## config.mk

```make
export PLATFORM = asap7
export DESIGN_NAME = imem_byte_loader
export DESIGN_NICKNAME = d
export VERILOG_FILES = /design/src/rtl/tt_cpu_pkg.sv /design/src/rtl/sync_edge_det.sv /design/src/rtl/imem_byte_loader.sv
export SDC_FILE = /design/constraint.sdc
export NUM_CORES = 1
export LEC_CHECK = 0
export ABC_AREA = 0
export BUFFER_PORTS_ARGS = -buffer_cell BUFx3_ASAP7_75t_R
export CAP_MARGIN = 25
export CORE_MARGIN = 1
export CORE_UTILIZATION = 45
export CORNER = BC
export DETAILED_ROUTE_END_ITERATION = 6
export MAX_ROUTING_LAYER = M5
export PLACE_DENSITY = 0.63
export SYNTH_ARGS = -nofsm -noshare
export SYNTH_HDL_FRONTEND = slang
export SYNTH_SLANG_ARGS = --single-unit
```

## constraint.sdc

```tcl
# times in ps, capacitances in fF
create_clock -name clk -period 315 [get_ports clk]
set_clock_uncertainty 20 [all_clocks]
set_input_delay 47.25 -clock clk [delete_from_list [all_inputs] [get_ports clk]]
set_output_delay 47.25 -clock clk [all_outputs]
set_load 2 [all_outputs]
```

## src/rtl/tt_cpu_pkg.sv

```systemverilog
// ---------------------------------------------------------------------------
// tt_cpu_pkg
// Shared definitions for the TinyTapeout CPU host-loader path.
//   - loader_state_e : loader FSM states (IDLE / LOAD / RUN)
//   - INSTR_W, BYTES_PER_WORD : instruction word geometry
//   - IMEM_ADDR_W, IMEM_SYNC_STAGES : default instruction-memory address
//     width and input synchroniser depth
//   - insert_byte() : places one byte into a lane of a little-endian word
// ---------------------------------------------------------------------------
package tt_cpu_pkg;

  localparam int INSTR_W          = 32;
  localparam int BYTES_PER_WORD   = 4;
  localparam int IMEM_ADDR_W      = 6;
  localparam int IMEM_SYNC_STAGES = 2;

  typedef enum logic [1:0] {
    LOADER_IDLE = 2'd0,
    LOADER_LOAD = 2'd1,
    LOADER_RUN  = 2'd2
  } loader_state_e;

  // Little-endian lane insert: lane 0 holds the first byte received.
  function automatic logic [INSTR_W-1:0] insert_byte(
    input logic [INSTR_W-1:0] word,
    input logic [1:0]         idx,
    input logic [7:0]         data
  );
    logic [INSTR_W-1:0] res;
    res = word;
    res[{idx, 3'b000} +: 8] = data;
    return res;
  endfunction

endpackage

```

## src/rtl/sync_edge_det.sv

```systemverilog
// ---------------------------------------------------------------------------
// sync_edge_det
// Brings an asynchronous level into the clk domain through a STAGES-deep
// flop chain and produces registered one-cycle rise/fall pulses.
// A pin change shows up on rise_o/fall_o STAGES+1 cycles later.
// Ports:
//   clk, rst_n  : clock, asynchronous active-low reset
//   async_i     : asynchronous input level
//   level_o     : synchronised level
//   rise_o      : one-cycle pulse on a 0->1 transition of level_o
//   fall_o      : one-cycle pulse on a 1->0 transition of level_o
// ---------------------------------------------------------------------------
module sync_edge_det #(
  parameter int STAGES = 2
) (
  input  logic clk,
  input  logic rst_n,
  input  logic async_i,
  output logic level_o,
  output logic rise_o,
  output logic fall_o
);

  logic [STAGES-1:0] sync_q;
  logic              prev_q;
  logic              rise_q;
  logic              fall_q;

  // Synchroniser chain and registered edge pulses.
  always_ff @(posedge clk or negedge rst_n) begin
    if (!rst_n) begin
      sync_q <= '0;
      prev_q <= 1'b0;
      rise_q <= 1'b0;
      fall_q <= 1'b0;
    end else begin
      sync_q <= {sync_q[STAGES-2:0], async_i};
      prev_q <= sync_q[STAGES-1];
      rise_q <= sync_q[STAGES-1] & ~prev_q;
      fall_q <= ~sync_q[STAGES-1] & prev_q;
    end
  end

  assign level_o = sync_q[STAGES-1];
  assign rise_o  = rise_q;
  assign fall_o  = fall_q;

endmodule

```

## src/rtl/imem_byte_loader.sv

```systemverilog
// ---------------------------------------------------------------------------
// imem_byte_loader
// Host-to-CPU program loader. Accepts bytes over an asynchronous strobe/ack
// handshake, packs them little-endian into 32-bit words and writes them into
// the instruction memory. Holds the CPU in reset while loading.
// Ports:
//   clk, rst_n  : clock, asynchronous active-low reset
//   data_in     : program byte, stable while byte_stb is pending
//   byte_stb    : asynchronous strobe, rising edge offers a byte
//   load_en     : asynchronous level, 1 = load mode, 0 = run mode
//   byte_ack    : toggles once per accepted byte
//   imem_we     : one-cycle write pulse
//   imem_addr   : write word address (holds between writes)
//   imem_wdata  : write data (holds between writes)
//   cpu_rst_n   : active-low CPU reset
//   busy        : high while in LOAD
//   overflow    : sticky, a word completed after memory was full
//   word_cnt    : words written in the current/last load
// ---------------------------------------------------------------------------
module imem_byte_loader
  import tt_cpu_pkg::*;
#(
  parameter int ADDR_W      = IMEM_ADDR_W,
  parameter int SYNC_STAGES = IMEM_SYNC_STAGES
) (
  input  logic                clk,
  input  logic                rst_n,
  input  logic [7:0]          data_in,
  input  logic                byte_stb,
  input  logic                load_en,
  output logic                byte_ack,
  output logic                imem_we,
  output logic [ADDR_W-1:0]   imem_addr,
  output logic [INSTR_W-1:0]  imem_wdata,
  output logic                cpu_rst_n,
  output logic                busy,
  output logic                overflow,
  output logic [ADDR_W:0]     word_cnt
);

  localparam int WARM_W = $clog2(SYNC_STAGES + 1);
  localparam logic [WARM_W-1:0] WARM_DONE = WARM_W'(SYNC_STAGES);
  localparam logic [ADDR_W:0]   FULL_CNT  = {1'b1, {ADDR_W{1'b0}}};

  // Synchronised handshake inputs.
  logic stb_level_s, stb_rise_s, stb_fall_s;
  logic load_level_s, load_rise_s, load_fall_s;
  logic unused_stb_s;

  sync_edge_det #(.STAGES(SYNC_STAGES)) u_stb_sync (
    .clk     (clk),
    .rst_n   (rst_n),
    .async_i (byte_stb),
    .level_o (stb_level_s),
    .rise_o  (stb_rise_s),
    .fall_o  (stb_fall_s)
  );

  sync_edge_det #(.STAGES(SYNC_STAGES)) u_load_sync (
    .clk     (clk),
    .rst_n   (rst_n),
    .async_i (load_en),
    .level_o (load_level_s),
    .rise_o  (load_rise_s),
    .fall_o  (load_fall_s)
  );

  // Only the rising edge of the strobe matters.
  assign unused_stb_s = stb_level_s ^ stb_fall_s;

  loader_state_e        state_q;
  logic [WARM_W-1:0]    warm_q;
  logic [1:0]           idx_q;
  logic [INSTR_W-1:0]   shift_q;
  logic [INSTR_W-1:0]   shift_d;
  logic                 wr_pend_q;
  logic [ADDR_W-1:0]    addr_q;
  logic [ADDR_W:0]      cnt_q;
  logic                 ack_q;
  logic                 we_q;
  logic [ADDR_W-1:0]    waddr_q;
  logic [INSTR_W-1:0]   wdata_q;
  logic                 cpu_rst_n_q;
  logic                 busy_q;
  logic                 ovf_q;
  logic                 capture_s;

  // Byte acceptance: LOAD only, and a simultaneous exit takes priority.
  always_comb begin
    capture_s = 1'b0;
    shift_d   = insert_byte(shift_q, idx_q, data_in);
    if ((state_q == LOADER_LOAD) && stb_rise_s && !load_fall_s) begin
      capture_s = 1'b1;
    end else begin
      capture_s = 1'b0;
    end
  end

  // Loader FSM with registered outputs and the one-cycle-late word write.
  always_ff @(posedge clk or negedge rst_n) begin
    if (!rst_n) begin
      state_q     <= LOADER_IDLE;
      warm_q      <= '0;
      idx_q       <= 2'd0;
      shift_q     <= '0;
      wr_pend_q   <= 1'b0;
      addr_q      <= '0;
      cnt_q       <= '0;
      ack_q       <= 1'b0;
      we_q        <= 1'b0;
      waddr_q     <= '0;
      wdata_q     <= '0;
      cpu_rst_n_q <= 1'b0;
      busy_q      <= 1'b0;
      ovf_q       <= 1'b0;
    end else begin
      we_q <= 1'b0;

      // A completed word is written the cycle after its last byte,
      // unless memory is already full.
      if (wr_pend_q) begin
        wr_pend_q <= 1'b0;
        if (cnt_q == FULL_CNT) begin
          ovf_q <= 1'b1;
        end else begin
          we_q    <= 1'b1;
          waddr_q <= addr_q;
          wdata_q <= shift_q;
          addr_q  <= addr_q + ADDR_W'(1);
          cnt_q   <= cnt_q + (ADDR_W+1)'(1);
        end
      end

      case (state_q)
        LOADER_IDLE: begin
          cpu_rst_n_q <= 1'b0;
          busy_q      <= 1'b0;
          // Wait for the load_en synchroniser to fill before deciding,
          // otherwise a held-high load_en would briefly release the CPU.
          if (warm_q == WARM_DONE) begin
            if (load_level_s) begin
              state_q   <= LOADER_LOAD;
              busy_q    <= 1'b1;
              idx_q     <= 2'd0;
              addr_q    <= '0;
              cnt_q     <= '0;
              ovf_q     <= 1'b0;
              wr_pend_q <= 1'b0;
            end else begin
              state_q <= LOADER_RUN;
            end
          end else begin
            warm_q <= warm_q + WARM_W'(1);
          end
        end

        LOADER_LOAD: begin
          cpu_rst_n_q <= 1'b0;
          if (load_fall_s) begin
            // Partial bytes are dropped; idx is cleared on the next entry.
            state_q <= LOADER_RUN;
            busy_q  <= 1'b0;
          end else if (capture_s) begin
            shift_q <= shift_d;
            idx_q   <= idx_q + 2'd1;
            ack_q   <= ~ack_q;
            if (idx_q == 2'd3) begin
              wr_pend_q <= 1'b1;
            end
          end
        end

        LOADER_RUN: begin
          cpu_rst_n_q <= 1'b1;
          busy_q      <= 1'b0;
          if (load_rise_s) begin
            state_q   <= LOADER_LOAD;
            busy_q    <= 1'b1;
            idx_q     <= 2'd0;
            addr_q    <= '0;
            cnt_q     <= '0;
            ovf_q     <= 1'b0;
            wr_pend_q <= 1'b0;
          end
        end

        default: begin
          state_q     <= LOADER_IDLE;
          cpu_rst_n_q <= 1'b0;
          busy_q      <= 1'b0;
        end
      endcase
    end
  end

  assign byte_ack   = ack_q;
  assign imem_we    = we_q;
  assign imem_addr  = waddr_q;
  assign imem_wdata = wdata_q;
  assign cpu_rst_n  = cpu_rst_n_q;
  assign busy       = busy_q;
  assign overflow   = ovf_q;
  assign word_cnt   = cnt_q;

endmodule

```

# == Word level (Yosys, flattened, before mapping) ==
# Index checks and enable logic that the tools add are counted.
# totals
ff_bits,104
wordCells,102
# op_classes
addsub,5
n_eq_ne,11
shift,2
muxes,43
n_bitwise,10
reduce_logical,10
# op_table
cell,count
$mux W7,5
$bwmux W32,1
$shift A8 B7 Y32 const A,1
$shiftx A8 B7 Y32,1
$mux W6,5
$mux W2,9
$mux W1,17
$pmux W7 S2,1
$pmux W2 S3,2
$pmux W6 S2,1
$add A7 B1 Y7 const B,1
$eq A7 B7 Y1 const B,1
$neg A5 Y7,1
$not A1 Y1,7
$add A6 B1 Y6 const B,1
$eq A2 B2 Y1 const B,3
$ne A2 B1 Y1 const B,3
$ne A2 B2 Y1 const B,3
$reduce_and A3 Y1,2
$reduce_and A6 Y1,1
$add A2 B1 Y2 const B,2
$reduce_and A2 Y1,2
$and A1 B1 Y1,3
$pmux W1 S3,1
6 further kinds,7

# == Logic depth before layout (Yosys ltp) ==
# Gate-level depths: netlist (run 1).
# depth
ltp_word,7
depth_mapped,7
depth_no_buf,4

# == Hierarchy ==
# A second synthesis (run 1) with hierarchy kept.
# hier_totals
cells_unflattened,431
area_unflattened_um2,68.686
# modules_own_cells
module,instances,cells_each,area_per_inst_um2,seq_area_each_um2
imem_byte_loader,1,407,63.904,36.013
sync_edge_det,2,12,2.391,1.895

# == Worst setup path after synthesis (run 1) ==
# Ideal clock, no wire load.
# synth_timing
kind,reg-to-reg
startpoint,reg idx_q[0]
endpoint,reg shift_q[30]
setup_time_ps,14.6
t_arrival_ps,167.1
required_time_ps,280.4
path_slack_ps,113.3
path_stages_with_launch,7
path_buffers,2
cell_sequence,DFFASRHQNx1 -> OR2x2 -> OR5x1 -> BUFx3 -> BUFx3 -> NAND2x1 -> OA21x2
# synth_via
elab_chain_len,3
# synth_rtl
item,line_no,source
"start, declared",imem_byte_loader.sv:73,logic [1:0] idx_q;
"start signal, assigned",imem_byte_loader.sv:165,idx_q <= idx_q + 2'd1;
$neg A5 Y7 (*),tt_cpu_pkg.sv:31,"res[{idx, 3'b000} +: 8] = data;"
$shiftx A8 B7 Y32 / $shift A8 B7 Y32 (equally long branches),tt_cpu_pkg.sv:31,
$bwmux W32 (*),tt_cpu_pkg.sv:31,
"end signal, assigned",imem_byte_loader.sv:164,shift_q <= shift_d;
"end, declared",imem_byte_loader.sv:74,logic [INSTR_W-1:0] shift_q;
# Every way passes the cells marked *; elsewhere a longest branch is shown, timed or not.
# A chain may end at the register's enable or synchronous reset.

# == Worst setup path in the final report (run 1) ==
# layout_timing
startpoint,reg idx_q[1]
endpoint,reg shift_q[27]
# The elaborated chain is that of the path after synthesis.

==> results of run 1 <==
timing repair:
item                                    CTS  global route
endpoints found under the setup margin    0             0
endpoints found under the hold margin    21             0
resized for setup                         0             0
hold buffers                             15             0
through the flow:
step | setup slack, ps | std cells | hold slack (ps) | util | area [µm²]
3_5_place_dp | 77.08 | 662 | 12.11 | 0.5409 | 78.08
5_1_grt | 64.75 | 693 | 3.645 | 0.5641 | 81.43
4_1_cts | 72.19 | 693 | 4.571 | 0.5641 | 81.43
2_1_floorplan | 113.3 | 531 | 10.35 | - | 71.79
6_report | 70.09 | 693 | 5.946 | 0.5641 | 81.43
3_3_place_gp | 80.39 | 662 | 11.75 | 0.5409 | 78.08
area by class of cell:
class,instances,area share
Clock buffer,16,0.02775
Inverter,80,0.04315
Multi-Input combinational cell,218,0.2704
Sequential cell,104,0.4842
Tap cell,88,0.03151
Tie cell,104,0.05586
Timing Repair Buffer,83,0.08720
power by group through the flow:
stage | combinational (mW) | sequential [mW] | clock [mW]
detailed placement | 0.326 | 0.552 | 0
global route | 0.349 | 0.547 | 0.355
CTS | 0.332 | 0.540 | 0.344
finish | 0.331 | 0.540 | 0.339
global placement | 0.324 | 0.550 | 0
floorplan | 0.272 | 0.526 | 0
worst min path at each step:
stage | startpoint | end | slack, ps
3_5_place_dp | u_load_sync.sync_q[0] | u_load_sync.sync_q[1] | 12
4_1_cts | data_in[1] | shift_q[25] | 5
3_3_place_gp | u_stb_sync.sync_q[0] | u_stb_sync.sync_q[1] | 12
5_1_grt | data_in[1] | shift_q[1] | 4
2_1_floorplan | rst_n | addr_q[0] | 10
6_report | data_in[7] | shift_q[7] | 6
state kept, by name, indices dropped and copies added, names as in the netlist, 2 cells and up:
register and flops:
addr_q 6, state_q 2, shift_q 32, imem_addr 6
u_load_sync.sync_q 2, u_stb_sync.sync_q 2, word_cnt 7, imem_wdata 32
idx_q 2, warm_q 2
worst max-delay path: cells and delay by family, from the launching register on:
family / cells / cell delay, ps
simple gates: 3 / 118
compound gates: 1 / 18
flops: 1 / 71
metal layers:
layer | vias up | share of wire | wire (µm)
M4 | 54 | 0.067 | 80
M2 | 2519 | 0.40 | 475
M3 | 231 | 0.50 | 597
M6 | 0 | 0 | 0
M5 | 0 | 0.041 | 49
M1 | 1623 | - | -
M7 | - | 0 | 0
layout by cell type, fill, tap and decap left out, types with 5 or more instances in the layout:
master and count:
OA21x2 63, BUFx8 5, NOR2x1 5, AO21x1 12
INVx1 79, OR3x1 31, NAND2x1 23, AND4x1 9
AND3x1 14, DFFASRHQNx1 104, BUFx4 9, OA211x2 5
AOI21x1 23, OAI21x1 10, BUFx3 67, BUFx2 15
OR2x2 5, TIEHIx1 104
cells by family (layout without fill, tap and decap cells):
kind of cell / after synthesis / in the layout / share of synthesized area
flops: 104 / 104 / 0.5859
buf+inv: 105 / 179 / 0.08624
xor+xnor: 5 / 5 / 0.01192
other cells: 1 / 104 / 0.0006501
simple gates: 100 / 100 / 0.1382
compound gates: 113 / 113 / 0.1770
==> flow_metrics.env, run 1 <==
export IMPL_total_power_mw=1.209
export IMPL_p_leak_nw=39.19
export IMPL_drtPass1Iterations=2
export IMPL_path_class="reg -> reg"
export IMPL_drv_slew=0
export IMPL_path_max_fanout=17
export IMPL_hold_class="in -> reg"
export IMPL_synth_area_leaders="DFFASRHQNx1 59%, OA21x2 9.6%, INVx1 5.1%, OR3x1 4.0%, AOI21x1 4.0%"
export IMPL_synthToLayoutAreaGrowth_pct=21.02
export IMPL_seq_power_share=0.446
export IMPL_ir_drop_uv=4146
export IMPL_fin_nets=612
export IMPL_track_usage=0.1018
export IMPL_gr_usage_m2=0.1786
export IMPL_status="finished clean"
export IMPL_synthArstFlopShare=1.000
export IMPL_critPathLaunchType="flip-flop"
export IMPL_grt_pass1_vias=4110
export IMPL_path_cells="OR2x2 > OR5x1 > NAND2x1 > OA21x2"
export IMPL_cpPeakStageDelay_ps=73
export IMPL_dr_first_iter_drc_count=109
export IMPL_die_h_um=14.23
export IMPL_portBuffers=61
export IMPL_vias=4427
export IMPL_totalWireLength_um=1201
export IMPL_synth_cell_area_um2=67.29
export IMPL_rows=44
export IMPL_synth_top_area_share=0.5859
export IMPL_rsz0062_at_grt="false"
export IMPL_drc=0
export IMPL_overflow=0
export IMPL_initial_utilization=0.4662
export IMPL_cap_viol_max_count=0
export IMPL_cts_sinks=104
export IMPL_multiInputGateArea_um2=22.02
export IMPL_globalplace_congestion=0.5685
export IMPL_via_per_inst=6.388
export IMPL_die_area_um2=202.4
export IMPL_seq_area_um2=39.42
export IMPL_grt_max_degree=62
export IMPL_cts_path_max_buffers=2
export IMPL_cts_root_buf="BUFx4"
export IMPL_cts_tree="done"
export IMPL_synthCells=428
export IMPL_io_pin_count=62
export IMPL_max_freq_mhz=4083
export IMPL_internal_power_mw=0.8148
export IMPL_fin_crit_sh=0.7775
export IMPL_power_density_mw_per_mm2=14850
export IMPL_place_detailed_hpwl_um=812.9
export IMPL_comb_power_share=0.274
export IMPL_drive_above_1_share=0.3041
export IMPL_syn_area_per_cell_um2=0.1572
export IMPL_clk_latency_ps=49
export IMPL_yosysMostFrequentCell="DFFASRHQNx1"
export IMPL_slowest_stage="OR5x1"
export IMPL_cp_required_ps=330
export IMPL_clk_pin_slew_worst_paths_ps=21
export IMPL_timing_rr_end="shift_q[27]"
export IMPL_yosys_most_used_dff="DFFASRHQNx1"
export IMPL_crit_end="shift_q[27]"
export IMPL_routedWlPerCell_um=1.733
export IMPL_htree_num_levels=3
export IMPL_p_sw_mw=0.3946
export IMPL_postCtsSetupRepairBufs=0
export IMPL_use_m4=0.01704
export IMPL_ys_warnings_count=1
export IMPL_startpoint="idx_q[1]"
export IMPL_ys_ff_latch=104
export IMPL_grt_pass1_wl_um=1993
export IMPL_m3_usage=0.1566
export IMPL_n_antenna_cell=0
export IMPL_finalSetupViolCount=0
export IMPL_swShare=0.3263
export IMPL_fin_crit_ps=244.9
export IMPL_die_w_um=14.23
export IMPL_crit_path_end_kind="flip-flop"
export IMPL_design_core_area_um2=144.3
export IMPL_netlist_top_cell_by_area="DFFASRHQNx1"
export IMPL_slew_headroom=0.5073
export IMPL_rr_startpoint="idx_q[1]"
export IMPL_ff2ff_path_depth=4
export IMPL_ys_seq_area_frac=0.5859
export IMPL_cp_arrival_ps=260
export IMPL_yosys_top_cells_count="104 x DFFASRHQNx1, 79 x INVx1, 63 x OA21x2"
export IMPL_setup_tns_final_ps=0
export IMPL_nFillCells=792
export IMPL_ys_types=28
export IMPL_detail_route_antenna_nets=0
export IMPL_tightestPinTransition_ps=157.7
export IMPL_regToRegSetupSlack_ps=70
export IMPL_busiest_layer="M2"
export IMPL_clkPwrFrac=0.280
export IMPL_whs_path_depth=3
export IMPL_cts_buffers=9
export IMPL_finalHoldViolCount=0
Note: power is estimated with default switching activity, not from simulation.
==> run 2, diff against run 1 <==
==> constraint.sdc (replaced) <==
# times in ps, capacitances in fF
create_clock -name clk -period 236 [get_ports clk]
set_clock_uncertainty 20 [all_clocks]
set_input_delay 35.4 -clock clk [delete_from_list [all_inputs] [get_ports clk]]
set_output_delay 35.4 -clock clk [all_outputs]
set_load 2 [all_outputs]
==> flow_metrics.env, run 2 (synthesis gave the netlist of run 1 again) <==
export IMPL_clk_latency_ps=50
export IMPL_grt_pass1_wl_um=1998
export IMPL_cp_arrival_ps=240
export IMPL_die_w_um=14.23
export IMPL_power_density_mw_per_mm2=19000
export IMPL_drtPass1Iterations=4
export IMPL_fin_nets=638
export IMPL_max_freq_mhz=4472
export IMPL_cts_tree="done"
export IMPL_drc=0
export IMPL_path_max_fanout=51
export IMPL_portBuffers=61
export IMPL_wl_m3_um=630
export IMPL_clk_pin_slew_worst_paths_ps=22
export IMPL_cts_sinks=104
export IMPL_internal_power_mw=1.044
export IMPL_seq_power_share=0.443
export IMPL_n_antenna_cell=0
export IMPL_initial_utilization=0.4662
export IMPL_totalWireLength_um=1232
export IMPL_cp_required_ps=253
export IMPL_wl_m2_um=451
export IMPL_rsz0062_at_grt="false"
export IMPL_path_class="reg -> reg"
export IMPL_swShare=0.3415
export IMPL_slew_headroom=0.6030
export IMPL_stdcell_count=719
export IMPL_ir_drop_uv=5383
export IMPL_cts_path_max_buffers=2
export IMPL_htree_num_levels=3
export IMPL_globalplace_congestion=0.5623
export IMPL_hold_class="in -> reg"
export IMPL_drive_above_1_share=0.3328
export IMPL_multiInputGateArea_um2=22.02
export IMPL_finalHoldViolCount=0
export IMPL_cts_root_buf="BUFx4"
export IMPL_p_leak_nw=41.16
export IMPL_dr_first_iter_drc_count=101
export IMPL_comb_power_share=0.303
export IMPL_grt_pass1_vias=4106
export IMPL_postCtsSetupRepairBufs=0
export IMPL_fin_crit_sh=0.9476
export IMPL_seq_area_um2=39.42
export IMPL_cap_viol_max_count=0
export IMPL_drv_slew=0
export IMPL_cts_buffers=9
export IMPL_overflow=0
export IMPL_critPathLaunchType="flip-flop"
export IMPL_io_pin_count=62
export IMPL_via_per_inst=6.195
export IMPL_setup_tns_final_ps=0
export IMPL_routedWlPerCell_um=1.713
export IMPL_nFillCells=817
export IMPL_route_m4_wl_um=97
export IMPL_p_sw_mw=0.5414
export IMPL_tightestPinTransition_ps=127.0
export IMPL_fin_crit_ps=223.6
export IMPL_rows=44
export IMPL_finalSetupViolCount=0
export IMPL_design_core_area_um2=144.3
export IMPL_clkPwrFrac=0.254
export IMPL_dp_cells=670
export IMPL_crit_path_end_kind="flip-flop"
export IMPL_mostFrequentLayoutCells="104 x DFFASRHQNx1, 104 x TIEHIx1, 79 x INVx1"
export IMPL_detail_route_antenna_nets=0
export IMPL_track_usage=0.1037
export IMPL_status="finished clean"
export IMPL_die_area_um2=202.4
export IMPL_place_detailed_hpwl_um=820.6
export IMPL_synthToLayoutAreaGrowth_pct=23.99
export IMPL_die_h_um=14.23
export IMPL_grt_max_degree=52
export IMPL_vias=4454
## run 2: cell types whose count changed in the layout (fill, tap and decap cells not counted)
cell | previous run | this run
BUFx6f | 1 | 7
INVx4 | 0 | 1
BUFx2 | 15 | 34
BUFx8 | 5 | 1
INVx5 | 0 | 1
BUFx3 | 67 | 69
INVx3 | 0 | 1
## run 2: area by class of cell
type / count / share of cell area
Timing Repair Buffer: 109 / 0.1134
Clock inverter: 3 / 0.003146
Sequential cell: 104 / 0.4726
Multi-Input combinational cell: 218 / 0.2639
Tap cell: 88 / 0.03076
Inverter: 80 / 0.04212
Clock buffer: 13 / 0.01957
Tie cell: 104 / 0.05453
## run 2: through the flow
step,power (mW),hold slack [ps],area (µm²),utilization,setup WS (ps)
final,1.585,2.279,83.43,0.5780,12.37
after global routing,1.640,0.1649,83.43,0.5780,8.470
after CTS,1.591,0.3319,83.43,0.5780,16.52
after detailed placement,1.187,11.98,79.13,0.5482,19.95
after global placement,1.183,11.68,79.13,0.5482,23.40
after floorplan,1.065,-1.504,71.79,-,34.27
## run 2: critical path, cell delays in order, from the launching register on
cell and delay [ps]:
DFFASRHQNx1 54, AND4x1 26, AND4x1 33, BUFx6f 32, OR3x1 20, OA21x2 16
## run 2: path summary, 6_finish.rpt
kind,to,startpoint,cells past startpoint,slack (ps)
hold reg to reg,u_load_sync.sync_q[1],u_load_sync.sync_q[0],1,10
min in group asynchronous,shift_q[12],rst_n,5,13
setup / recovery,imem_wdata[9],word_cnt[4],5,12
hold / removal,shift_q[13],data_in[5],4,2
max in group asynchronous,shift_q[4],rst_n,5,126
setup reg to reg,imem_wdata[9],word_cnt[4],5,12
## run 2: timing repair
item / CTS / global route
resized for setup: 0 / 0
hold endpoints to repair: 73 / 0
hold buffers: 33 / 0
## run 2: power by group through the flow
| stage | clock network, mW | logic, mW | registers (mW) |
|---|---|---|---|
| after floorplan | 0 | 0.363 | 0.702 |
| after global placement | 0 | 0.465 | 0.718 |
| after detailed placement | 0 | 0.468 | 0.718 |
| after CTS | 0.406 | 0.482 | 0.703 |
| after global routing | 0.426 | 0.504 | 0.710 |
| final | 0.402 | 0.480 | 0.703 |
## run 2: routing by layer
metal / global-route usage / part of all wire / vias up
M4: 0.01844 / 0.079 / 52
M2: 0.1766 / 0.37 / 2516
M3: 0.1620 / 0.51 / 211
M1: - / - / 1675
M6: - / 0 / 0
M5: 0.03367 / 0.042 / 0
M7: - / 0 / -
==> run 3, diff against run 2 <==
==> constraint.sdc (replaced) <==
# times in ps, capacitances in fF
create_clock -name clk -period 280 [get_ports clk]
set_clock_uncertainty 20 [all_clocks]
set_input_delay 42 -clock clk [delete_from_list [all_inputs] [get_ports clk]]
set_output_delay 42 -clock clk [all_outputs]
set_load 2 [all_outputs]
==> flow_metrics.env, run 3 (synthesis gave the netlist of run 1 again) <==
export IMPL_grt_pass1_vias=4189
export IMPL_path_max_fanout=39
export IMPL_critPathLaunchType="flip-flop"
export IMPL_die_area_um2=202.4
export IMPL_nFillCells=762
export IMPL_fin_nets=628
export IMPL_cts_path_max_buffers=2
export IMPL_power_density_mw_per_mm2=15860
export IMPL_drv_slew=0
export IMPL_vias=4362
export IMPL_setup_tns_final_ps=0
export IMPL_route_m4_wl_um=101
export IMPL_status="finished clean"
export IMPL_multiInputGateArea_um2=22.02
export IMPL_mostFrequentLayoutCells="104 x DFFASRHQNx1, 104 x TIEHIx1, 79 x INVx1"
export IMPL_n_antenna_cell=0
export IMPL_cts_tree="done"
export IMPL_fin_crit_sh=0.8633
export IMPL_finalSetupViolCount=0
export IMPL_design_core_area_um2=144.3
export IMPL_slew_headroom=0.6554
export IMPL_place_detailed_hpwl_um=833
export IMPL_io_pin_count=62
export IMPL_dr_first_iter_drc_count=82
export IMPL_drtPass1Iterations=4
export IMPL_synthToLayoutAreaGrowth_pct=22.32
export IMPL_globalplace_congestion=0.5808
export IMPL_cts_root_buf="BUFx4"
export IMPL_rows=44
export IMPL_cap_viol_max_count=0
export IMPL_regToRegSetupSlack_ps=38
export IMPL_routedWlPerCell_um=1.725
export IMPL_wl_m2_um=439
export IMPL_fin_crit_ps=241.7
export IMPL_htree_num_levels=3
export IMPL_p_leak_nw=39.97
export IMPL_initial_utilization=0.4662
export IMPL_crit_path_end_kind="flip-flop"
export IMPL_grt_max_degree=49
export IMPL_seq_area_um2=39.42
export IMPL_ir_drop_uv=3906
export IMPL_portBuffers=61
export IMPL_hold_class="in -> reg"
export IMPL_crit_end="imem_wdata[13]"
export IMPL_finalHoldViolCount=0
export IMPL_cts_sinks=104
export IMPL_postCtsSetupRepairBufs=0
export IMPL_totalWireLength_um=1223
export IMPL_die_h_um=14.23
export IMPL_rsz0062_at_grt="false"
export IMPL_maxUsedRoutingLayer="M5"
export IMPL_place_area_um2=78.69
export IMPL_overflow=0
export IMPL_clk_latency_ps=50
export IMPL_cp_arrival_ps=267
export IMPL_cts_buffers=9
export IMPL_clk_pin_slew_worst_paths_ps=22
export IMPL_path_class="reg -> reg"
export IMPL_wl_m3_um=629
export IMPL_max_freq_mhz=4137
export IMPL_track_usage=0.1026
export IMPL_drive_above_1_share=0.3221
export IMPL_rr_startpoint="word_cnt[3]"
export IMPL_timing_rr_end="imem_wdata[13]"
export IMPL_cts_resized_gates=0
export IMPL_startpoint="word_cnt[3]"
export IMPL_final_area_um2=82.30
export IMPL_ff2ff_path_depth=5
export IMPL_detail_route_antenna_nets=0
export IMPL_grt_pass1_wl_um=1997
export IMPL_drc=0
export IMPL_cp_required_ps=306
export IMPL_via_per_inst=6.152
export IMPL_die_w_um=14.23
export IMPL_tightestPinTransition_ps=110.3
## run 3: cell types whose count changed in the layout (fill, tap and decap cells not counted), sizes merged
cell / change
INV: +1
BUF: -11
## run 3: worst min path at each step
stage                     cells past startpoint                     to                  start
final                                         4  u_load_sync.sync_q[0]                load_en
after global routing                          4  u_load_sync.sync_q[0]                load_en
after CTS                                     3  u_load_sync.sync_q[1]                  rst_n
after detailed placement                      1  u_load_sync.sync_q[1]  u_load_sync.sync_q[0]
after global placement                        1  u_load_sync.sync_q[1]  u_load_sync.sync_q[0]
after floorplan                               0              addr_q[0]                  rst_n
## run 3: cell type report
| type | instances | area share |
|---|---|---|
| sequential | 104 | 0.4790 |
| timing repair buffer | 99 | 0.1035 |
| tap | 88 | 0.03118 |
| clock inverter | 4 | 0.003897 |
| clock buffer | 12 | 0.01701 |
| inverter | 80 | 0.04269 |
| multi-input combinational | 218 | 0.2675 |
| tie | 104 | 0.05527 |
## run 3: layer usage
metal,vias up,global-route usage
M1,1655,-
M2,2431,0.1724
M3,221,0.1611
M4,55,0.01844
M5,0,0.03451
M6,0,-
M7,-,-
## run 3: critical path, stage by stage (launching register included)
cell         delay, ps
DFFASRHQNx1         54
AND4x1              26
AND4x1              55
NOR2x2              14
BUFx6f              28
OA21x2              27
## run 3: what timing repair did
action,4_1_cts,5_1_grt
hold buffers,25,1
setup endpoints to repair,0,0
hold endpoints to repair,54,4
## run 3: where the power goes
part	leakage (nW)	internal [mW]	total, mW	switching (mW)
registers	10.8	0.523	0.586	0.0638
clock network	1.34	0.130	0.316	0.186
logic	27.8	0.198	0.403	0.205
total	40.0	0.851	1.31	0.455
## run 3: stage by stage
stage               power [mW]  hold slack [ps]  std cells  setup slack [ps]    util
finish                   1.305            3.718        709             38.27  0.5702
global route             1.350           0.4159        709             31.24  0.5702
CTS                      1.312           0.6110        708             41.16  0.5697
detailed placement      0.9955            11.84        667             45.13  0.5452
global placement        0.9910            11.34        667             49.83  0.5452
floorplan               0.8973            5.097        531             78.27       -
